$ cat src/rtl/start_rsp_pkg.sv
// start_rsp_pkg: shared types and helpers for the start/a/b response driver.
// Holds the FSM state encoding and the delay/hold counter width helper.
package start_rsp_pkg;

  // FSM state encoding; values are fixed so traces read the same everywhere.
  typedef enum logic [1:0] {
    IDLE  = 2'd0,
    WAIT  = 2'd1,
    DRIVE = 2'd2
  } state_t;

  // Default timing: a rise is answered on the very next posedge, for one posedge.
  localparam int DEFAULT_DELAY = 1;
  localparam int DEFAULT_HOLD  = 1;
  localparam int DEFAULT_CNT_W = 8;

  // Larger of the two timing parameters.
  function automatic int max_timing(input int delay, input int hold);
    return (delay > hold) ? delay : hold;
  endfunction

  // Width of the shared delay/hold down-counter: clog2(max(DELAY,HOLD))+1.
  // The extra bit keeps the width positive when both parameters are 1.
  function automatic int cnt_width(input int delay, input int hold);
    return $clog2(max_timing(delay, hold)) + 1;
  endfunction

endpackage

$ cat src/rtl/start_rsp_driver_rise_det.sv
// rise_det: registers start and flags its rising edge.
// rise is combinational from start and the registered copy, so it is valid
// in the same cycle start first goes high. start_q resets to 0, which makes
// a start already high at reset release count as a rise on the first edge out.
module rise_det (
  input  logic clk,
  input  logic rst,
  input  logic start,
  output logic rise
);

  logic start_q;

  // Previous-cycle copy of start; cleared while reset is asserted.
  always_ff @(posedge clk) begin
    if (!rst) begin
      start_q <= 1'b0;
    end else begin
      start_q <= start;
    end
  end

  assign rise = start & ~start_q;

endmodule

$ cat src/rtl/start_rsp_driver.sv
// start_rsp_driver: answers a rising edge on start by driving a and b high
// together DELAY posedges after the rise-detect edge, for HOLD posedges.
// Rises that arrive while a response is pending or being driven are dropped
// and counted. Both counters saturate.
//
// Optional build macro: START_RSP_ASSERT_EN
//   defined   -> embedded concurrent assertions on the response contract
//   undefined -> no assertion code; datapath behaviour identical
//
// Handshake: there is no back-pressure. A request is the rising edge of start
// sampled at a posedge; it is accepted only if the FSM is IDLE at that edge,
// otherwise it is dropped. The response is a&&b high on posedges
// k+DELAY .. k+DELAY+HOLD-1 for a rise accepted at edge k.
//
// dbg_state exposes the FSM state for checkers and waveform inspection.
module start_rsp_driver
  import start_rsp_pkg::*;
#(
  parameter int DELAY = DEFAULT_DELAY,
  parameter int HOLD  = DEFAULT_HOLD,
  parameter int CNT_W = DEFAULT_CNT_W
) (
  input  logic             clk,
  input  logic             rst,
  input  logic             start,
  output logic             a,
  output logic             b,
  output logic             busy,
  output logic [CNT_W-1:0] rsp_cnt,
  output logic [CNT_W-1:0] drop_cnt,
  output state_t           dbg_state
);

  localparam int CW = cnt_width(DELAY, HOLD);

  // Reload values for the down-counter. WAIT is entered on the rise edge, so
  // it only needs DELAY-2 further edges before moving to DRIVE.
  localparam logic [CW-1:0] HOLD_LD  = CW'(HOLD - 1);
  localparam logic [CW-1:0] DELAY_LD = (DELAY > 1) ? CW'(DELAY - 2) : '0;

  localparam logic [CNT_W-1:0] CNT_MAX = '1;
  localparam logic [CNT_W-1:0] CNT_ONE = CNT_W'(1);

  state_t          state;
  logic [CW-1:0]   cnt;
  logic            ab_q;
  logic            rise;

  rise_det u_rise_det (
    .clk   (clk),
    .rst   (rst),
    .start (start),
    .rise  (rise)
  );

  // Response FSM with registered a/b, busy and saturating counters.
  always_ff @(posedge clk) begin
    if (!rst) begin
      state    <= IDLE;
      cnt      <= '0;
      ab_q     <= 1'b0;
      busy     <= 1'b0;
      rsp_cnt  <= '0;
      drop_cnt <= '0;
    end else begin
      case (state)
        IDLE: begin
          if (rise) begin
            busy <= 1'b1;
            if (DELAY == 1) begin
              state <= DRIVE;
              cnt   <= HOLD_LD;
              ab_q  <= 1'b1;
              if (rsp_cnt != CNT_MAX) rsp_cnt <= rsp_cnt + CNT_ONE;
            end else begin
              state <= WAIT;
              cnt   <= DELAY_LD;
              ab_q  <= 1'b0;
            end
          end else begin
            busy <= 1'b0;
            ab_q <= 1'b0;
          end
        end

        WAIT: begin
          busy <= 1'b1;
          if (rise && (drop_cnt != CNT_MAX)) drop_cnt <= drop_cnt + CNT_ONE;
          if (cnt == '0) begin
            state <= DRIVE;
            cnt   <= HOLD_LD;
            ab_q  <= 1'b1;
            if (rsp_cnt != CNT_MAX) rsp_cnt <= rsp_cnt + CNT_ONE;
          end else begin
            cnt  <= cnt - 1'b1;
            ab_q <= 1'b0;
          end
        end

        DRIVE: begin
          // A rise on the exit edge is still dropped: acceptance needs IDLE
          // at the edge itself.
          if (rise && (drop_cnt != CNT_MAX)) drop_cnt <= drop_cnt + CNT_ONE;
          if (cnt == '0) begin
            state <= IDLE;
            ab_q  <= 1'b0;
            busy  <= 1'b0;
          end else begin
            cnt  <= cnt - 1'b1;
            ab_q <= 1'b1;
            busy <= 1'b1;
          end
        end

        default: begin
          state <= IDLE;
          cnt   <= '0;
          ab_q  <= 1'b0;
          busy  <= 1'b0;
        end
      endcase
    end
  end

  // a and b come from one flop so they can never diverge.
  assign a         = ab_q;
  assign b         = ab_q;
  assign dbg_state = state;

`ifdef START_RSP_ASSERT_EN
  // a and b always match.
  property p_ab_equal;
    @(posedge clk) disable iff (!rst) (a == b);
  endproperty

  // An accepted rise produces the a&&b window DELAY edges later for HOLD edges.
  property p_rsp_window;
    @(posedge clk) disable iff (!rst)
      (state == IDLE && rise) |-> ##DELAY (a && b) [*HOLD];
  endproperty

  // drop_cnt only moves because of a rise seen while busy.
  property p_drop_when_busy;
    @(posedge clk) disable iff (!rst)
      ($changed(drop_cnt) && $past(rst)) |-> $past(busy);
  endproperty

  a_ab_equal: assert property (p_ab_equal)
    $info("a_ab_equal pass at %0t", $time);
  else
    $error("a_ab_equal violated at %0t", $time);

  a_rsp_window: assert property (p_rsp_window)
    $info("a_rsp_window pass at %0t", $time);
  else
    $error("a_rsp_window violated at %0t", $time);

  a_drop_when_busy: assert property (p_drop_when_busy)
    $info("a_drop_when_busy pass at %0t", $time);
  else
    $error("a_drop_when_busy violated at %0t", $time);
`endif

endmodule

$ cat config.mk
export PLATFORM = ihp-sg13g2
export DESIGN_NAME = start_rsp_driver
export DESIGN_NICKNAME = d
export VERILOG_FILES = /design/src/rtl/start_rsp_pkg.sv /design/src/rtl/start_rsp_driver_rise_det.sv /design/src/rtl/start_rsp_driver.sv
export SDC_FILE = /design/constraint.sdc
export NUM_CORES = 1
export LEC_CHECK = 0
export BUFFER_PORTS_ARGS = -buffer_cell sg13g2_buf_1
export CORE_MARGIN = 22
export CORE_UTILIZATION = 40
export DETAILED_ROUTE_END_ITERATION = 8
export GPL_TIMING_DRIVEN = 1
export PLACE_DENSITY_LB_ADDON = 0.1
export SYNTH_ARGS = -nofsm -noshare
export SYNTH_HDL_FRONTEND = slang
export SYNTH_HIERARCHICAL = 1
export SYNTH_SLANG_ARGS = --single-unit
$ cat constraint.sdc
create_clock -name clk -period 1.8 [get_ports clk]
set_input_delay 0.36 -clock clk [delete_from_list [all_inputs] [get_ports clk]]
set_output_delay 0.36 -clock clk [all_outputs]
set_load 0.02 [all_outputs]
$ cat ihp-sg13g2_excerpts/config.mk
# Excerpt of ihp-sg13g2/config.mk
# The design's config.mk overrides what is set with ?=.
export DONT_USE_CELLS += \
sg13g2_lgcp_1 \
sg13g2_sighold \
sg13g2_slgcp_1 \
sg13g2_dfrbp_2
export IO_PLACER_V ?= Metal2
export IO_PLACER_H ?= Metal3
export CORE_MARGIN ?= 17.5
export PLACE_DENSITY ?= 0.65
export MIN_ROUTING_LAYER    ?= Metal2
export MAX_ROUTING_LAYER    ?= Metal5
$ cat ihp-sg13g2_excerpts/tech.lef
# Excerpt of ihp-sg13g2/lef/sg13g2_tech.lef
LAYER Metal2
  TYPE ROUTING ;
  DIRECTION VERTICAL ;
  PITCH 0.48 ;
  WIDTH 0.20 ;
END Metal2
LAYER Metal3
  TYPE ROUTING ;
  DIRECTION HORIZONTAL ;
  PITCH 0.42 ;
  WIDTH 0.20 ;
END Metal3
LAYER Metal4
  TYPE ROUTING ;
  DIRECTION VERTICAL ;
  PITCH 0.48 ;
  WIDTH 0.20 ;
END Metal4
LAYER Metal5
  TYPE ROUTING ;
  DIRECTION HORIZONTAL ;
  PITCH 0.42 ;
  WIDTH 0.20 ;
END Metal5
# Excerpt of ihp-sg13g2/lef/sg13g2_stdcell.lef
SITE CoreSite
  CLASS CORE ;
  SIZE 0.48 BY 3.78 ;
END CoreSite
$ cat ihp-sg13g2_excerpts/setRC.tcl
# Excerpt of ihp-sg13g2/setRC.tcl
# Resistance in kohm and capacitance in pF, per um of wire. Final timing uses extracted values instead.
set_layer_rc -layer Metal2 -resistance 2.53519E-03 -capacitance 1.69121E-04
set_layer_rc -layer Metal3 -resistance 1.54329E-03 -capacitance 1.82832E-04
set_layer_rc -layer Metal4 -resistance 6.31424E-04 -capacitance 1.66454E-04
set_layer_rc -layer Metal5 -resistance 6.84051E-04 -capacitance 8.57431E-05
set_wire_rc -signal -resistance 2.07259E-03 -capacitance 1.73072E-04
set_wire_rc -clock -resistance 2.48603E-03 -capacitance 1.44812E-04
$ cat ihp-sg13g2_excerpts/cells.lib
/* Parts of the Liberty data used for synthesis and timing (excerpt, values as in the source).
   Cells: for some kinds of gate, the type with the most instances after synthesis of the first run.
   It also covers part of the worst setup path after layout of the first run. Delay tables are given
   for some arcs of that path, cut to the rows and columns near its slews and loads. Of an arc's
   conditions, only those that set its delay on the path are kept. The other tables are samples, cut
   to their first index points. Everything else is left out. */
/* ihp-sg13g2/lib/sg13g2_stdcell_typ_1p20V_25C.lib */
library (sg13g2_stdcell_typ_1p20V_25C) {
  delay_model : table_lookup;
  capacitive_load_unit (1,pf);
  leakage_power_unit : "1pW";
  time_unit : "1ns";
  voltage_unit : "1V";
  input_threshold_pct_fall : 50;
  input_threshold_pct_rise : 50;
  nom_temperature : 25;
  nom_voltage : 1.2;
  output_threshold_pct_fall : 50;
  output_threshold_pct_rise : 50;
  slew_lower_threshold_pct_fall : 20;
  slew_lower_threshold_pct_rise : 20;
  slew_upper_threshold_pct_fall : 80;
  slew_upper_threshold_pct_rise : 80;
  operating_conditions (sg13g2_stdcell_typ_1p20V_25C) {
    process : 1;
    temperature : 25;
    voltage : 1.2;
  }
  power_lut_template (POWER_7x7ds1) {
    variable_1 : input_transition_time;
    variable_2 : total_output_net_capacitance;
  }
  lu_table_template (TIMING_DELAY_7x7ds1) {
    variable_1 : input_net_transition;
    variable_2 : total_output_net_capacitance;
  }
  power_lut_template (passive_POWER_7x1ds1) {
    variable_1 : input_transition_time;
  }
  cell (sg13g2_a21oi_1) {
    area : 9.072;
    cell_leakage_power : 114.477;
    pin (Y) {
      direction : "output";
      function : "!((A1*A2)+B1)";
      internal_power () {
        related_pin : "B1";
        rise_power (POWER_7x7ds1) {
          index_1 ("0.0186, 0.0966");
          index_2 ("0.001, 0.0234");
          values ( \
            "0.00220478, 0.00264468", \
            "0.00214634, 0.00240001" \
          );
        }
      }
    }
    pin (A1) {
      direction : "input";
      capacitance : 0.00301392;
      rise_capacitance : 0.00298592;
      fall_capacitance : 0.00304192;
    }
    pin (A2) {
      direction : "input";
      capacitance : 0.00304949;
      rise_capacitance : 0.00309582;
      fall_capacitance : 0.00300316;
    }
    pin (B1) {
      direction : "input";
      capacitance : 0.00287829;
      rise_capacitance : 0.0029488;
      fall_capacitance : 0.00280779;
    }
  }
  cell (sg13g2_buf_1) {
    area : 7.2576;
    pin (X) {
      direction : "output";
      function : "A";
      timing () {
        related_pin : "A";
        timing_sense : positive_unate;
        timing_type : combinational;
        cell_rise (TIMING_DELAY_7x7ds1) {
          index_1 ("0.0186, 0.0966");
          index_2 ("0.001, 0.0234");
          values ( \
            "0.0497009, 0.115315", \
            "0.0829743, 0.149228" \
          );
        }
      }
    }
    pin (A) {
      direction : "input";
      capacitance : 0.00226339;
      rise_capacitance : 0.00229273;
      fall_capacitance : 0.00223405;
    }
  }
  cell (sg13g2_dfrbpq_1) {
    area : 48.9888;
    cell_leakage_power : 510.516;
    pin (Q) {
      direction : "output";
      function : "IQ";
    }
    pin (CLK) {
      direction : "input";
      capacitance : 0.00276968;
      rise_capacitance : 0.00296935;
      fall_capacitance : 0.00253673;
      internal_power () {
        rise_power (passive_POWER_7x1ds1) {
          index_1 ("0.0186, 0.0966, 0.174");
          values ( \
            "0.0110468, 0.0106605, 0.0106869" \
          );
        }
      }
    }
    pin (D) {
      direction : "input";
      capacitance : 0.00141962;
      rise_capacitance : 0.00140953;
      fall_capacitance : 0.00142972;
    }
    pin (RESET_B) {
      direction : "input";
      capacitance : 0.00508666;
      rise_capacitance : 0.00509659;
      fall_capacitance : 0.00507838;
    }
    ff (IQ,IQN) {
      clear : "RESET_B'";
      clocked_on : "CLK";
      next_state : "D";
    }
  }
  cell (sg13g2_mux2_1) {
    area : 18.144;
    pin (X) {
      direction : "output";
      function : "(!S*A0)+(S*A1)";
      timing () {
        related_pin : "S";
        timing_sense : negative_unate;
        timing_type : combinational;
        when : "(A0 * !A1)";
        cell_fall (TIMING_DELAY_7x7ds1) {
          index_1 ("0.0186, 0.0966");
          index_2 ("0.001, 0.0234");
          values ( \
            "0.138607, 0.204684", \
            "0.171992, 0.237997" \
          );
        }
      }
    }
    pin (A0) {
      direction : "input";
      capacitance : 0.00278055;
      rise_capacitance : 0.00282301;
      fall_capacitance : 0.00273808;
    }
    pin (A1) {
      direction : "input";
      capacitance : 0.00288461;
      rise_capacitance : 0.0029269;
      fall_capacitance : 0.00284232;
    }
    pin (S) {
      direction : "input";
      capacitance : 0.00505031;
      rise_capacitance : 0.00509659;
      fall_capacitance : 0.00500403;
    }
  }
  cell (sg13g2_nand3b_1) {
    area : 12.7008;
    pin (Y) {
      direction : "output";
      function : "!(!A_N*B*C)";
      timing () {
        related_pin : "B";
        timing_sense : negative_unate;
        timing_type : combinational;
        cell_fall (TIMING_DELAY_7x7ds1) {
          index_1 ("0.0966, 0.174, 0.3294");
          index_2 ("0.001, 0.0234, 0.039, 0.0648");
          values ( \
            "0.0810279, 0.225939, 0.319727, 0.47418", \
            "0.0980159, 0.25704, 0.352557, 0.507577", \
            "0.121287, 0.31072, 0.413477, 0.572987" \
          );
        }
      }
    }
    pin (A_N) {
      direction : "input";
      capacitance : 0.00222256;
      rise_capacitance : 0.00225252;
      fall_capacitance : 0.00219259;
    }
    pin (B) {
      direction : "input";
      capacitance : 0.00297309;
      rise_capacitance : 0.00307879;
      fall_capacitance : 0.00286738;
    }
    pin (C) {
      direction : "input";
      capacitance : 0.00298984;
      rise_capacitance : 0.00311115;
      fall_capacitance : 0.00286853;
    }
  }
  cell (sg13g2_nor2_1) {
    area : 7.2576;
    cell_leakage_power : 82.9235;
    pin (Y) {
      direction : "output";
      function : "!(A+B)";
    }
    pin (A) {
      direction : "input";
      capacitance : 0.00304068;
      rise_capacitance : 0.00301218;
      fall_capacitance : 0.00306918;
    }
    pin (B) {
      direction : "input";
      capacitance : 0.00291906;
      rise_capacitance : 0.00299277;
      fall_capacitance : 0.00284534;
    }
  }
  cell (sg13g2_nor3_2) {
    area : 16.3296;
    pin (Y) {
      direction : "output";
      function : "!(A+B+C)";
      timing () {
        related_pin : "B";
        timing_sense : negative_unate;
        timing_type : combinational;
        cell_rise (TIMING_DELAY_7x7ds1) {
          index_1 ("0.0186, 0.0966");
          index_2 ("0.001, 0.0468, 0.078");
          values ( \
            "0.0646975, 0.269395, 0.406645", \
            "0.0892436, 0.298488, 0.43628" \
          );
        }
      }
    }
    pin (A) {
      direction : "input";
      capacitance : 0.00575969;
      rise_capacitance : 0.00569391;
      fall_capacitance : 0.00582547;
    }
    pin (B) {
      direction : "input";
      capacitance : 0.0057518;
      rise_capacitance : 0.00575015;
      fall_capacitance : 0.00575344;
    }
    pin (C) {
      direction : "input";
      capacitance : 0.00557185;
      rise_capacitance : 0.00574315;
      fall_capacitance : 0.00540054;
    }
  }
}
* The excerpt's cells in the synthesized netlist of the first run *
instances and area
  cell              count  area (sq um)
  dfrbpq_1          19     930.8
  a21oi_1           10     90.7
  nor2_1            9      65.3
  buf_1             4      29.0
  nand3b_1          3      38.1
  nor3_2            2      32.7
  mux2_1            1      18.1
  other types (19)  58     547.9
  total             106    1,752.7

* Worst setup path after layout of the first run, arc by arc *
With extracted wires. A load is pins plus wire; the timer also models wire resistance, so a delay can differ from the table's value at that load.

start of the path
  kind = input to register
  arrival at the input port = 0.3600 ns

arc by arc
  cell      timing arc  transitions  input wire delay (ns)  slew at the input (ns)  load capacitance (pF)  arc delay (ns)  arrival at the output (ns)
  buf_1     A->X        rise->rise   0.0001                 0.0001                  0.0065                 0.0580          0.4180
  nor2b_2   B_N->Y      rise->rise   0.0001                 0.0349                  0.0204                 0.1436          0.5617
  nand3b_1  B->Y        rise->fall   0.0002                 0.0996                  0.0252                 0.2378          0.7997
  or2_1     B->X        fall->fall   0.0002                 0.2271                  0.0175                 0.2020          1.0020
  nor3_2    B->Y        fall->rise   0.0001                 0.0743                  0.0059                 0.1046          1.1067
  mux2_1    S->X        rise->fall   0.0001                 0.0772                  0.0023                 0.1675          1.2743

at the end point
  arrival time = 1.2743 ns
  required time = 1.8748 ns
  setup slack = 0.6006 ns

==> report_table.html, run 1 <==
<table>
<tr><th>Metric</th><th>Value</th></tr>
<tr><th colspan="2">Cells and area</th></tr>
<tr><td>Final net count</td><td>153</td></tr>
<tr><td>Number of antenna diodes</td><td>0</td></tr>
<tr><td>Layout Cells excl Fill</td><td>149</td></tr>
<tr><td>Non-Filler Cell Area, Final</td><td>between 2000 and 2500 µm²</td></tr>
<tr><td>Syn-to-layout area delta</td><td>18.1%</td></tr>
<tr><td>Fraction of layout cells with a size suffix above 1</td><td>6.71%</td></tr>
<tr><th colspan="2">Setup path</th></tr>
<tr><td>CP Max Fanout</td><td>6</td></tr>
<tr><td>Data arrival, critical path</td><td>roughly 1.3 ns</td></tr>
<tr><td>CP peak stage delay</td><td>0.24 ns</td></tr>
<tr><td>Cell-by-cell trace of the critical path</td><td>buf_1, nor2b_2, nand3b_1, or2_1, nor3_2, mux2_1</td></tr>
<tr><td>Crit-path leading delay family</td><td>simple AND/OR/NAND/NOR gates</td></tr>
<tr><td>Crit path launch type</td><td>primary input</td></tr>
<tr><td>Type of element capturing the critical path</td><td>flip-flop</td></tr>
<tr><td>Buffers plus inverters on the worst setup path</td><td>1</td></tr>
<tr><td>Req. time, crit path</td><td>1.87 ns</td></tr>
<tr><td>Standard cell with the maximum stage delay on the critical path</td><td>nand3b_1</td></tr>
<tr><td>Kind of critical path</td><td>primary input to flip-flop</td></tr>
<tr><th colspan="2">Routing</th></tr>
<tr><td>Routed WL</td><td>2930 µm</td></tr>
<tr><td>Remaining number of nets flagged by the antenna check after routing</td><td>0</td></tr>
<tr><td>Detailed-router iteration count before antenna repair</td><td>2</td></tr>
<tr><td>Average routed wire per standard cell</td><td>between 15 and 20 µm</td></tr>
<tr><td>Average via count per standard cell</td><td>5.18</td></tr>
<tr><td>Vias</td><td>772</td></tr>
<tr><td>Drt first-iter violations</td><td>12</td></tr>
<tr><td>DRC violation count after routing</td><td>0</td></tr>
<tr><th colspan="2">Run</th></tr>
<tr><td>Max Cap Violations</td><td>0</td></tr>
<tr><th colspan="2">Pwr</th></tr>
<tr><td>Total internal power</td><td>0.642 mW</td></tr>
<tr><td>Peak VDD IR</td><td>0.00173 V</td></tr>
<tr><td>Sequential group share of total power</td><td>76.3%</td></tr>
<tr><td>Leakage power summed over all cells</td><td>137 nW</td></tr>
<tr><td>Power density normalized to cell area</td><td>~370 nW/µm²</td></tr>
<tr><td>Final total power</td><td>0.760 mW</td></tr>
<tr><td>Share of total power in the clock network</td><td>19.5%</td></tr>
<tr><td>Proportion of total power due to net switching</td><td>approximately 15%</td></tr>
<tr><td>Sw power</td><td>0.117 mW</td></tr>
<tr><td>Comb pwr share</td><td>under 10%</td></tr>
<tr><th colspan="2">Timing</th></tr>
<tr><td>Slew Viols, Final</td><td>0</td></tr>
<tr><td>Number of max-fanout violations in the final report</td><td>0</td></tr>
<tr><td>Final worst path period need</td><td>1.20 ns</td></tr>
<tr><td>Worst slew pin tran</td><td>0.227 ns</td></tr>
<tr><td>Unrepaired setup endpoints after global routing</td><td>no</td></tr>
<tr><td>Final clock skew</td><td>0.00647 ns</td></tr>
<tr><td>Final setup violating endpoints</td><td>0</td></tr>
<tr><td>Final worst hold slack</td><td>~0.33 ns</td></tr>
<tr><td>Max Clk Rate</td><td>834 MHz</td></tr>
<tr><td>Worst max-slew margin expressed relative to the limit</td><td>90.9%</td></tr>
<tr><td>Setup_tns</td><td>0 ns</td></tr>
<tr><td>Final hold violations</td><td>0</td></tr>
<tr><td>Final critical-path share of the clock period</td><td>around 67%</td></tr>
<tr><th colspan="2">Synthesis</th></tr>
<tr><td>Number of distinct library cell variants in the gate-level netlist after synthesis</td><td>26</td></tr>
<tr><td>Warnings, synthesis</td><td>4</td></tr>
<tr><td>Top FF cell, synth</td><td>dfrbpq_1</td></tr>
<tr><td>Average size of a mapped cell</td><td>16.5 µm²</td></tr>
<tr><td>Summed instance area of the synthesized netlist</td><td>1750 µm²</td></tr>
<tr><td>Flip-flop and latch count after synthesis</td><td>19</td></tr>
<tr><td>Sequential element share of the synthesized area</td><td>53.1%</td></tr>
<tr><td>Most common cell in the synthesized netlist</td><td>dfrbpq_1</td></tr>
<tr><td>Largest cells by area after synthesis</td><td>dfrbpq_1 53%, a21oi_1 5.2%, nor2_1 3.7%</td></tr>
<tr><td>Synthesized instance count</td><td>106</td></tr>
<tr><td>Yosys top cell area share</td><td>53.1%</td></tr>
<tr><td>Leading cell types by count after synthesis</td><td>19 x dfrbpq_1, 10 x a21oi_1, 9 x nor2_1</td></tr>
<tr><td>Library cell with the largest summed area after synthesis</td><td>dfrbpq_1</td></tr>
<tr><th colspan="2">Floorplanning</th></tr>
<tr><td>Overall die area</td><td>between 10,000 and 15,000 µm²</td></tr>
<tr><td>Top-level port count</td><td>24</td></tr>
<tr><td>Height of the die</td><td>110 µm</td></tr>
<tr><td>Standard-cell row count</td><td>17</td></tr>
<tr><td>Total number of tap cells</td><td>0</td></tr>
<tr><td>Chip width</td><td>110 µm</td></tr>
<tr><td>Initial standard-cell utilization of the core</td><td>about two fifths</td></tr>
<tr><td>Core footprint</td><td>~4200 µm²</td></tr>
<tr><th colspan="2">Placement</th></tr>
<tr><td>Detailed Place HPWL</td><td>roughly 2300 µm</td></tr>
<tr><td>IO Port Bufs</td><td>22</td></tr>
<tr><td>Final weighted congestion of routability-driven global placement</td><td>0.518</td></tr>
<tr><td>Placed cell areas</td><td>2020 µm²</td></tr>
<tr><td>Placed Cells</td><td>143</td></tr>
<tr><th colspan="2">Global route</th></tr>
<tr><td>Vias in the first global route</td><td>822</td></tr>
<tr><td>First-pass GRT wire length</td><td>4820 µm</td></tr>
<tr><td>Antenna violations before repair</td><td>0</td></tr>
<tr><td>Tot GR Track Use</td><td>under 10%</td></tr>
<tr><td>Maximum number of pins on one net before global-route repair</td><td>8</td></tr>
<tr><td>Global route overflow</td><td>0</td></tr>
<tr><th colspan="2">Clock network</th></tr>
<tr><td>Clock root buffer</td><td>buf_2</td></tr>
<tr><td>Number of buffers added by the clock tree synthesis step</td><td>5</td></tr>
<tr><td>H-Tree Depth</td><td>2</td></tr>
<tr><td>Worst-skew pair later-pin latency</td><td>0.19 ns</td></tr>
<tr><td>Number of cells upsized or downsized after cts</td><td>0</td></tr>
<tr><td>Clk sinks</td><td>19</td></tr>
<tr><td>Post-CTS Repair Setup Buffers</td><td>0</td></tr>
<tr><td>Cts-stage hold buffer count</td><td>0</td></tr>
<tr><td>CTS tree</td><td>done</td></tr>
<tr><td>Max clock buf depth</td><td>2</td></tr>
<tr><td>Clk slew on worst S/H paths</td><td>approximately 0.050 ns</td></tr>
<tr><th colspan="2">Worst hold path</th></tr>
<tr><td>Worst min path class</td><td>primary input to flip-flop</td></tr>
<tr><th colspan="2">Status</th></tr>
<tr><td>Result of the run</td><td>completed</td></tr>
</table>
-- sequential cells by signal, summed over array words and instances (netlist names) --
register	flops
a	1
dbg_state	1
drop_cnt	8
rsp_cnt	8
u_rise_det/start_q	1
-- area by class of cell --
class / count / area [µm²]
Timing Repair Buffer: 25 / 181
Multi-Input combinational cell: 75 / 740
Clock buffer: 5 / 45.4
Sequential cell: 19 / 931
Fill cell: 267 / 2160
Inverter: 4 / 21.8
Clock inverter: 1 / 5.44
Tie cell: 20 / 145
-- power by group through the flow --
stage	clock network (mW)	registers [mW]	logic [mW]
6_report	0.148	0.580	0.0319
3_3_place_gp	0	0.590	0.0320
3_5_place_dp	0	0.590	0.0320
2_1_floorplan	0	0.592	0.0198
5_1_grt	0.174	0.579	0.0358
4_1_cts	0.157	0.579	0.0320
-- metrics by stage --
stage	setup slack, ns	utilization (%)
detailed placement	0.400	47.8
CTS	0.610	49.0
global placement	0.418	47.8
global route	0.560	49.0
floorplan	0.574	-
finish	0.601	49.0
-- per-layer routing --
| metal | GRT usage (%) | routed length, µm | vias up |
|---|---|---|---|
| Metal1 | - | - | 443 |
| Metal3 | 5.99 | 1290 | 6 |
| Metal4 | 0 | 17 | 0 |
| Metal2 | 9.13 | 1620 | 323 |
| Metal5 | 0 | 0 | - |
-- path summary, 6_finish.rpt --
path / start / to / slack [ns] / cells past startpoint
worst min register to register: rsp_cnt[7]$_SDFFE_PN0P_ / rsp_cnt[7]$_SDFFE_PN0P_ / 0.33 / 2
worst max register to register: u_rise_det/start_q$_SDFF_PN0_ / rsp_cnt[3]$_SDFFE_PN0P_ / 0.70 / 5
worst min-delay path: start / u_rise_det/start_q$_SDFF_PN0_ / 0.33 / 2
worst max-delay path: start / rsp_cnt[3]$_SDFFE_PN0P_ / 0.60 / 6
-- cell families after synthesis --
group                  synth area share, %
flip-flops                            53.1
AND/OR/NAND/NOR                       32.4
multiplexers                          1.04
buffers and inverters                 3.42
AO/OA/AOI/OAI                         8.80
other                                 1.24
-- placed cells by master (no fill, tap or decap) --
cell type,n
buf_1,25
dfrbpq_1,19
a21oi_1,10
o21ai_1,7
mux2_1,1
nand3b_1,3
and4_1,3
nor3_2,2
nor3_1,7
or2_1,2
nand4_1,2
nand2_1,7
inv_1,5
or3_1,1
nor4_2,1
nor2b_1,4
and2_1,7
nand3_1,4
nor2b_2,1
tielo,1
and4_2,1
tiehi,19
nor2_1,9
buf_2,5
and3_1,2
nand2b_1,1
Note: power is estimated with default switching activity, not from simulation.
==> inputs of run 2 (changes only) <==
ABC_AREA = 1   (was default)
clock period = 1 ns   (was 1.8 ns; I/O delays follow)
==> run 2 against run 1 <==
Count of clock-buffer cells in the layout up 2. The flow now finishes with violations (setup timing). Core utilization up 8.0 points. Sequential cell count unchanged. Largest cell class unchanged. Worst hold slack worse by 0.12 ns. Design area up 19%. Via count up 22%. Non-clock buffer count up 22. Area after synthesis up 4.1%. Critical endpoint is now rsp_cnt[5]$_SDFFE_PN0P_.
==> report_table.html, run 2 <==
<table>
<tr><th>Metric</th><th>Value</th></tr>
<tr><th colspan="2">Setup path</th></tr>
<tr><td>Kind of critical path</td><td>flip-flop to flip-flop</td></tr>
<tr><td>Crit path capture</td><td>rsp_cnt[5]$_SDFFE_PN0P_</td></tr>
<tr><td>Endpoint of the lowest-slack register-to-register path</td><td>rsp_cnt[5]$_SDFFE_PN0P_</td></tr>
<tr><td>Startpoint of the most critical setup path</td><td>rsp_cnt[1]$_SDFFE_PN0P_</td></tr>
<tr><td>Start of the worst register-to-register path</td><td>rsp_cnt[1]$_SDFFE_PN0P_</td></tr>
<tr><td>Req. time, crit path</td><td>1.08 ns (-0.79 ns)</td></tr>
<tr><td>CP Max Fanout</td><td>7 (+1)</td></tr>
<tr><td>Register-to-register setup slack</td><td>-0.08 ns (-0.78 ns)</td></tr>
<tr><td>Crit path launch type</td><td>flip-flop</td></tr>
<tr><td>Type of element capturing the critical path</td><td>flip-flop</td></tr>
<tr><td>Data arrival, critical path</td><td>1.15 ns (-0.12 ns)</td></tr>
<tr><td>Reg2reg path depth</td><td>7 (+2)</td></tr>
<tr><th colspan="2">Timing</th></tr>
<tr><td>Final clock skew</td><td>0.00549 ns (-0.000974 ns)</td></tr>
<tr><td>Unrepaired setup endpoints after global routing</td><td>yes</td></tr>
<tr><td>Max Clk Rate</td><td>928 MHz</td></tr>
<tr><td>Number of max-fanout violations in the final report</td><td>0 (unchanged)</td></tr>
<tr><td>Final hold violations</td><td>0 (unchanged)</td></tr>
<tr><td>Slew Viols, Final</td><td>0 (unchanged)</td></tr>
<tr><td>Final worst path period need</td><td>1.08 ns</td></tr>
<tr><td>Worst max-slew margin expressed relative to the limit</td><td>92.5% (+1.5 points)</td></tr>
<tr><td>Final worst hold slack</td><td>0.212 ns (-0.115 ns)</td></tr>
<tr><td>Worst slew pin tran</td><td>0.189 ns (-0.0384 ns)</td></tr>
<tr><td>Final WS setup</td><td>-0.0771 ns (-0.678 ns)</td></tr>
<tr><td>Final setup violating endpoints</td><td>9 (+9)</td></tr>
<tr><td>Final critical-path share of the clock period</td><td>108%</td></tr>
<tr><th colspan="2">Routing</th></tr>
<tr><td>Average routed wire per standard cell</td><td>19.5 µm (-0.81%)</td></tr>
<tr><td>Vias</td><td>939 (+22%)</td></tr>
<tr><td>Drt first-iter violations</td><td>45 (+33)</td></tr>
<tr><td>Remaining number of nets flagged by the antenna check after routing</td><td>0 (unchanged)</td></tr>
<tr><td>Length of routed Metal4 wiring</td><td>54 µm (+220%)</td></tr>
<tr><td>Average via count per standard cell</td><td>4.92 (-5.1%)</td></tr>
<tr><td>Routed WL</td><td>3720 µm (+27%)</td></tr>
<tr><td>DRC violation count after routing</td><td>0 (unchanged)</td></tr>
<tr><td>Detailed-router iteration count before antenna repair</td><td>4 (+2)</td></tr>
<tr><td>Metal3 wire length</td><td>1410 µm (+8.9%)</td></tr>
<tr><td>Post-route Metal2 wirelength</td><td>2260 µm (+40%)</td></tr>
<tr><th colspan="2">Cells and area</th></tr>
<tr><td>Syn-to-layout area delta</td><td>34.8%</td></tr>
<tr><td>Final net count</td><td>193 (+26%)</td></tr>
<tr><td>Utilization after layout</td><td>57.0% (+8.0 points)</td></tr>
<tr><td>Leading cell types in the layout, fill and taps excluded</td><td>45 x buf_1, 19 x tiehi, 14 x inv_1, 14 x nand2_2, 13 x nand3_1</td></tr>
<tr><td>Fraction of layout cells with a size suffix above 1</td><td>23.6% (+17 points)</td></tr>
<tr><td>Number of antenna diodes</td><td>0 (unchanged)</td></tr>
<tr><td>Largest registers</td><td>drop_cnt x8, rsp_cnt x8</td></tr>
<tr><td>Filler instances</td><td>258 (-3.4%)</td></tr>
<tr><td>Most common cell after layout, fill and taps aside</td><td>buf_1</td></tr>
<tr><th colspan="2">Synthesis</th></tr>
<tr><td>Sequential element share of the synthesized area</td><td>51.0% (-2.1 points)</td></tr>
<tr><td>Number of distinct library cell variants in the gate-level netlist after synthesis</td><td>20 (-23%)</td></tr>
<tr><td>Synthesized instance count</td><td>123 (+16%)</td></tr>
<tr><td>Largest cells by area after synthesis</td><td>dfrbpq_1 51%, nand2_1 8.3%, a21oi_1 7.5%</td></tr>
<tr><td>Summed instance area of the synthesized netlist</td><td>1830 µm² (+4.1%)</td></tr>
<tr><td>Flip-flop and latch count after synthesis</td><td>19 (unchanged)</td></tr>
<tr><td>Top FF cell, synth</td><td>dfrbpq_1</td></tr>
<tr><td>Average size of a mapped cell</td><td>14.8 µm² (-10%)</td></tr>
<tr><td>Yosys top cell area share</td><td>51.0% (-2.1 points)</td></tr>
<tr><td>Leading cell types by count after synthesis</td><td>21 x nand2_1, 19 x dfrbpq_1, 15 x a21oi_1, 13 x inv_1, 13 x nand3_1</td></tr>
<tr><td>Library cell with the largest summed area after synthesis</td><td>dfrbpq_1</td></tr>
<tr><td>Warnings, synthesis</td><td>4 (unchanged)</td></tr>
<tr><td>Most common cell in the synthesized netlist</td><td>nand2_1</td></tr>
<tr><th colspan="2">Pwr</th></tr>
<tr><td>Total internal power</td><td>1.21 mW (+88%)</td></tr>
<tr><td>Power density normalized to cell area</td><td>596 nW/µm² (+62%)</td></tr>
<tr><td>Proportion of total power due to net switching</td><td>17.7% (+2.2 points)</td></tr>
<tr><td>Leakage power summed over all cells</td><td>123 nW (-10%)</td></tr>
<tr><td>Peak VDD IR</td><td>0.00287 V (+66%)</td></tr>
<tr><td>Share of total power in the clock network</td><td>20.8% (+1.3 points)</td></tr>
<tr><td>Sw power</td><td>0.259 mW (+120%)</td></tr>
<tr><td>Comb pwr share</td><td>7.8% (+3.6 points)</td></tr>
<tr><td>Sequential group share of total power</td><td>71.4% (-4.9 points)</td></tr>
<tr><th colspan="2">Status</th></tr>
<tr><td>Result of the run</td><td>finished, violations left</td></tr>
<tr><td>Violations in the final reports</td><td>setup timing</td></tr>
<tr><th colspan="2">Floorplanning</th></tr>
<tr><td>Total number of tap cells</td><td>0 (unchanged)</td></tr>
<tr><td>Standard-cell row count</td><td>17 (unchanged)</td></tr>
<tr><td>Core footprint</td><td>4320 µm² (+2.2%)</td></tr>
<tr><td>Initial standard-cell utilization of the core</td><td>42.3% (+0.79 points)</td></tr>
<tr><td>Height of the die</td><td>112 µm (+1.2%)</td></tr>
<tr><td>Overall die area</td><td>12,400 µm² (+2.5%)</td></tr>
<tr><td>Top-level port count</td><td>24 (unchanged)</td></tr>
<tr><td>Chip width</td><td>112 µm (+1.2%)</td></tr>
<tr><th colspan="2">Clock network</th></tr>
<tr><td>Worst-skew pair later-pin latency</td><td>0.20 ns (about the same)</td></tr>
<tr><td>H-Tree Depth</td><td>2 (unchanged)</td></tr>
<tr><td>Max clock buf depth</td><td>2 (unchanged)</td></tr>
<tr><td>CTS tree</td><td>done</td></tr>
<tr><td>Clock root buffer</td><td>buf_2</td></tr>
<tr><td>Clk sinks</td><td>19 (unchanged)</td></tr>
<tr><td>Clk slew on worst S/H paths</td><td>0.06 ns (about the same)</td></tr>
<tr><td>Number of buffers added by the clock tree synthesis step</td><td>5 (unchanged)</td></tr>
<tr><td>Cts-stage hold buffer count</td><td>0 (unchanged)</td></tr>
<tr><th colspan="2">Worst hold path</th></tr>
<tr><td>Worst min path class</td><td>primary input to flip-flop</td></tr>
<tr><td>HP Start</td><td>start</td></tr>
<tr><th colspan="2">Global route</th></tr>
<tr><td>Antenna violations before repair</td><td>0 (unchanged)</td></tr>
<tr><td>First-pass GRT wire length</td><td>5800 µm (+20%)</td></tr>
<tr><td>Vias in the first global route</td><td>938 (+14%)</td></tr>
<tr><td>Maximum number of pins on one net before global-route repair</td><td>8 (unchanged)</td></tr>
<tr><td>Tot GR Track Use</td><td>4.38% (+0.70 points)</td></tr>
<tr><td>Global route overflow</td><td>0 (unchanged)</td></tr>
<tr><th colspan="2">Placement</th></tr>
<tr><td>Final weighted congestion of routability-driven global placement</td><td>0.474 (-8.5%)</td></tr>
<tr><td>Detailed Place HPWL</td><td>2760 µm (+19%)</td></tr>
<tr><td>IO Port Bufs</td><td>22 (unchanged)</td></tr>
<tr><th colspan="2">Run</th></tr>
<tr><td>Max Cap Violations</td><td>0 (unchanged)</td></tr>
</table>
[run 2: kinds of logic after synthesis]
logic type / synth area share (%)
flip-flops: 51.0
AO/OA/AOI/OAI: 9.64
other: 1.19
XOR/XNOR: 6.36
AND/OR/NAND/NOR: 25.1
buffers and inverters: 6.66
[run 2: layer usage]
layer / part of all wire (%) / up-vias / global-route usage (%)
Metal1: - / 520 / -
Metal3: 38 / 14 / 6.39
Metal5: 0 / - / 0
Metal4: 1.5 / 0 / 0.0389
Metal2: 61 / 405 / 11.8
[run 2: how the worst min path moves through the flow]
stage                               endpoint  slack (ns)  cells after the start
2_1_floorplan  u_rise_det/start_q$_SDFF_PN0_        0.28                      2
3_3_place_gp         rsp_cnt[7]$_SDFFE_PN0P_        0.29                      2
6_report       u_rise_det/start_q$_SDFF_PN0_        0.21                      4
4_1_cts        u_rise_det/start_q$_SDFF_PN0_        0.20                      4
3_5_place_dp         rsp_cnt[7]$_SDFFE_PN0P_        0.29                      2
5_1_grt        u_rise_det/start_q$_SDFF_PN0_        0.19                      4
[run 2: power groups by stage]
stage	combinational, mW	clock (mW)	sequential, mW
floorplan	0.0484	0	1.08
global placement	0.0956	0	1.07
detailed placement	0.0967	0	1.07
CTS	0.0997	0.314	1.05
global route	0.127	0.349	1.05
finish	0.114	0.304	1.05
[run 2: layout make-up]
| type | count | area [µm²] | area share [%] |
|---|---|---|---|
| tie | 20 | 145 | 5.90 |
| clock inverter | 1 | 5.44 | 0.221 |
| multi-input combinational | 81 | 836 | 34.0 |
| timing repair buffer | 47 | 377 | 15.3 |
| inverter | 16 | 92.5 | 3.76 |
| sequential | 19 | 943 | 38.3 |
| clock buffer | 7 | 59.9 | 2.43 |
[run 2: repair_timing]
action | CTS | global route
gates resized for setup | 2 | 21
pin swaps | 3 | 6
cloned | 0 | 0
endpoints found under the setup margin | 8 | 16
setup buffers | 2 | 2
[run 2: worst max-delay path: stages, from the launching register on]
cell and delay [ns]:
dfrbpq_2 0.20, nand3_1 0.14, nor3_2 0.13, nand4_1 0.18, nand2_2 0.07, buf_8 0.09
nand2_1 0.07, a21oi_2 0.07
[run 2: through the flow]
stage	area, µm²	power (mW)	cells	setup WS [ns]	setup TNS, ns
2_1_floorplan	1960	1.13	140	-0.128	-1.60
3_3_place_gp	2260	1.16	179	-0.0517	-0.131
3_5_place_dp	2260	1.16	179	-0.0598	-0.208
4_1_cts	2350	1.46	189	-0.0436	-0.206
5_1_grt	2460	1.52	191	-0.128	-1.33
6_report	2460	1.47	191	-0.0771	-0.357
==> inputs of run 3 (changes only) <==
CORE_MARGIN = default   (was 22)
SLEW_MARGIN = 20   (was default)
==> run 3 against run 2 <==
The flow still finishes with violations (setup timing). Final cell count is 0.52% higher. Largest cell class unchanged. Clock power shrank 6.6%. Critical path type unchanged. Register-to-register slack improved by 0.03 ns. Highest routed layer unchanged. Sequential power barely moved.
==> report_table.html, run 3 (synthesis results as in run 2) <==
<table>
<tr><th>Metric</th><th>Value</th></tr>
<tr><th colspan="2">Setup path</th></tr>
<tr><td>Type of element capturing the critical path</td><td>flip-flop</td></tr>
<tr><td>Req. time, crit path</td><td>1.07 ns (about the same)</td></tr>
<tr><td>CP Max Fanout</td><td>7 (unchanged)</td></tr>
<tr><td>Number of logic stages on the critical path including buffering</td><td>7 (unchanged)</td></tr>
<tr><td>Data arrival, critical path</td><td>1.12 ns (-0.03 ns)</td></tr>
<tr><td>Standard cell with the maximum stage delay on the critical path</td><td>dfrbpq_2</td></tr>
<tr><td>Crit-path leading delay family</td><td>simple AND/OR/NAND/NOR gates</td></tr>
<tr><td>Kind of critical path</td><td>flip-flop to flip-flop</td></tr>
<tr><td>Reg2reg path depth</td><td>7 (unchanged)</td></tr>
<tr><td>Cell-by-cell trace of the critical path</td><td>nand3_1, nor3_2, nand4_1, buf_4, nand2_2, inv_2, a21oi_1</td></tr>
<tr><td>CP peak stage delay</td><td>0.20 ns (about the same)</td></tr>
<tr><td>Crit path launch type</td><td>flip-flop</td></tr>
<tr><td>Buffers plus inverters on the worst setup path</td><td>2 (+1)</td></tr>
<tr><th colspan="2">Cells and area</th></tr>
<tr><td>Fraction of layout cells with a size suffix above 1</td><td>20.3% (-3.2 points)</td></tr>
<tr><td>Non-Filler Cell Area, Final</td><td>2420 µm² (-1.8%)</td></tr>
<tr><td>Number of antenna diodes</td><td>0 (unchanged)</td></tr>
<tr><td>Final net count</td><td>195 (+1.0%)</td></tr>
<tr><td>Filler instances</td><td>264 (+2.3%)</td></tr>
<tr><td>Leading cell types in the layout, fill and taps excluded</td><td>45 x buf_1, 19 x tiehi, 15 x nand2_1</td></tr>
<tr><td>Most common cell after layout, fill and taps aside</td><td>buf_1</td></tr>
<tr><td>Largest registers</td><td>drop_cnt x8, rsp_cnt x8</td></tr>
<tr><td>Syn-to-layout area delta</td><td>32.4%</td></tr>
<tr><td>Utilization after layout</td><td>56.0% (-1.0 points)</td></tr>
<tr><th colspan="2">Status</th></tr>
<tr><td>Result of the run</td><td>finished, violations left</td></tr>
<tr><td>Violations in the final reports</td><td>setup timing</td></tr>
<tr><th colspan="2">Routing</th></tr>
<tr><td>Post-route Metal2 wirelength</td><td>2160 µm (-4.3%)</td></tr>
<tr><td>Routed WL</td><td>3520 µm (-5.3%)</td></tr>
<tr><td>Average via count per standard cell</td><td>4.80 (-2.3%)</td></tr>
<tr><td>Remaining number of nets flagged by the antenna check after routing</td><td>0 (unchanged)</td></tr>
<tr><td>Detailed-router iteration count before antenna repair</td><td>4 (unchanged)</td></tr>
<tr><td>Vias</td><td>922 (-1.8%)</td></tr>
<tr><td>Average routed wire per standard cell</td><td>18.3 µm (-5.8%)</td></tr>
<tr><td>DRC violation count after routing</td><td>0 (unchanged)</td></tr>
<tr><td>Drt first-iter violations</td><td>77 (+71%)</td></tr>
<tr><td>Length of routed Metal4 wiring</td><td>35 µm (-35%)</td></tr>
<tr><td>Metal3 wire length</td><td>1320 µm (-5.9%)</td></tr>
<tr><th colspan="2">Timing</th></tr>
<tr><td>Final hold violations</td><td>0 (unchanged)</td></tr>
<tr><td>Final WS setup</td><td>-0.0467 ns (+0.0304 ns)</td></tr>
<tr><td>Unrepaired setup endpoints after global routing</td><td>yes</td></tr>
<tr><td>Slew Viols, Final</td><td>0 (unchanged)</td></tr>
<tr><td>Max Clk Rate</td><td>955 MHz (+2.9%)</td></tr>
<tr><td>Worst max-slew margin expressed relative to the limit</td><td>93.0% (+0.52 points)</td></tr>
<tr><td>Final worst hold slack</td><td>0.218 ns (+0.00585 ns)</td></tr>
<tr><td>Final critical-path share of the clock period</td><td>105% (-3.0 points)</td></tr>
<tr><td>Worst slew pin tran</td><td>0.176 ns (-0.0130 ns)</td></tr>
<tr><td>Number of max-fanout violations in the final report</td><td>0 (unchanged)</td></tr>
<tr><td>Final clock skew</td><td>0.00496 ns (-0.000536 ns)</td></tr>
<tr><td>Final worst path period need</td><td>1.05 ns (-0.0304 ns)</td></tr>
<tr><td>Final setup violating endpoints</td><td>10 (+1)</td></tr>
<tr><th colspan="2">Clock network</th></tr>
<tr><td>Clock root buffer</td><td>buf_2</td></tr>
<tr><td>Max clock buf depth</td><td>2 (unchanged)</td></tr>
<tr><td>Number of buffers added by the clock tree synthesis step</td><td>5 (unchanged)</td></tr>
<tr><td>H-Tree Depth</td><td>2 (unchanged)</td></tr>
<tr><td>CTS tree</td><td>done</td></tr>
<tr><td>Clk sinks</td><td>19 (unchanged)</td></tr>
<tr><td>Worst-skew pair later-pin latency</td><td>0.20 ns (about the same)</td></tr>
<tr><td>Clk slew on worst S/H paths</td><td>0.06 ns (about the same)</td></tr>
<tr><th colspan="2">Global route</th></tr>
<tr><td>Maximum number of pins on one net before global-route repair</td><td>8 (unchanged)</td></tr>
<tr><td>Vias in the first global route</td><td>926 (-1.3%)</td></tr>
<tr><td>Global route overflow</td><td>0 (unchanged)</td></tr>
<tr><td>First-pass GRT wire length</td><td>5700 µm (-1.9%)</td></tr>
<tr><td>Antenna violations before repair</td><td>0 (unchanged)</td></tr>
<tr><td>Tot GR Track Use</td><td>5.10% (+0.72 points)</td></tr>
<tr><th colspan="2">Worst hold path</th></tr>
<tr><td>Cell count of the worst hold path</td><td>4 (unchanged)</td></tr>
<tr><td>Worst min path class</td><td>primary input to flip-flop</td></tr>
<tr><th colspan="2">Placement</th></tr>
<tr><td>Placed cell areas</td><td>2270 µm² (+0.40%)</td></tr>
<tr><td>Detailed Place HPWL</td><td>2800 µm (+1.6%)</td></tr>
<tr><td>Final weighted congestion of routability-driven global placement</td><td>0.472 (-0.40%)</td></tr>
<tr><td>IO Port Bufs</td><td>22 (unchanged)</td></tr>
<tr><th colspan="2">Pwr</th></tr>
<tr><td>Power density normalized to cell area</td><td>594 nW/µm² (-0.35%)</td></tr>
<tr><td>Peak VDD IR</td><td>0.00741 V (+160%)</td></tr>
<tr><td>Final total power</td><td>1.44 mW (-2.1%)</td></tr>
<tr><td>Leakage power summed over all cells</td><td>124 nW (+0.82%)</td></tr>
<tr><th colspan="2">Floorplanning</th></tr>
<tr><td>Top-level port count</td><td>24 (unchanged)</td></tr>
<tr><td>Height of the die</td><td>103 µm (-8.1%)</td></tr>
<tr><td>Total number of tap cells</td><td>0 (unchanged)</td></tr>
<tr><td>Core footprint</td><td>4320 µm² (unchanged)</td></tr>
<tr><td>Chip width</td><td>103 µm (-8.1%)</td></tr>
<tr><td>Initial standard-cell utilization of the core</td><td>42.3% (unchanged)</td></tr>
<tr><td>Overall die area</td><td>10,500 µm² (-15%)</td></tr>
<tr><td>Standard-cell row count</td><td>17 (unchanged)</td></tr>
<tr><th colspan="2">Run</th></tr>
<tr><td>Max Cap Violations</td><td>0 (unchanged)</td></tr>
</table>
==> run 3: final timing paths <==
check                               start                            end  slack, ns
hold / removal                      start  u_rise_det/start_q$_SDFF_PN0_       0.22
setup / recovery  rsp_cnt[2]$_SDFFE_PN0P_        rsp_cnt[6]$_SDFFE_PN0P_      -0.05
hold reg to reg   rsp_cnt[7]$_SDFFE_PN0P_        rsp_cnt[7]$_SDFFE_PN0P_       0.31
setup reg to reg  rsp_cnt[2]$_SDFFE_PN0P_        rsp_cnt[6]$_SDFFE_PN0P_      -0.05
==> run 3: worst min-delay path, stage by stage <==
cell and delay [ns]:
buf_1 0.06, buf_1 0.07, nand2_2 0.03, inv_2 0.02
==> run 3: cell type report <==
cell class / count / area, µm² / share of cell area [%]
flip-flops and latches: 19 / 942 / 39.0
multi-input cells: 81 / 807 / 33.4
tie cells: 20 / 145 / 6.01
repair buffers: 49 / 370 / 15.3
clock inverters: 1 / 5.44 / 0.225
inverters: 16 / 94.3 / 3.90
clock buffers: 6 / 52.6 / 2.18
==> run 3: per-layer routing <==
layer	share of wire, %	global-route usage (%)	up-vias
Metal5	0	0	-
Metal1	-	-	520
Metal2	61	15.0	395
Metal4	0.99	0	0
Metal3	38	6.58	7
==> run 3: repair_timing <==
item	in CTS	in global routing
pin swaps	5	8
resized for setup	0	16
setup endpoints to repair	10	15
hold buffers	0	0
setup buffers	1	3
==> run 3: metrics by stage <==
step | worst slack (ns) | std cells | setup TNS (ns)
global placement | -0.00116 | 181 | -0.00219
CTS | -0.00215 | 189 | -0.00215
floorplan | -0.128 | 140 | -1.60
global route | -0.108 | 192 | -1.26
finish | -0.0467 | 192 | -0.283
detailed placement | -0.0404 | 181 | -0.199
==> run 3: power breakdown <==
part / switching, mW / total (mW) / internal [mW]
clock: 0.170 / 0.284 / 0.114
combinational: 0.0709 / 0.104 / 0.0328
sequential: 0.00502 / 1.05 / 1.04
total: 0.246 / 1.44 / 1.19
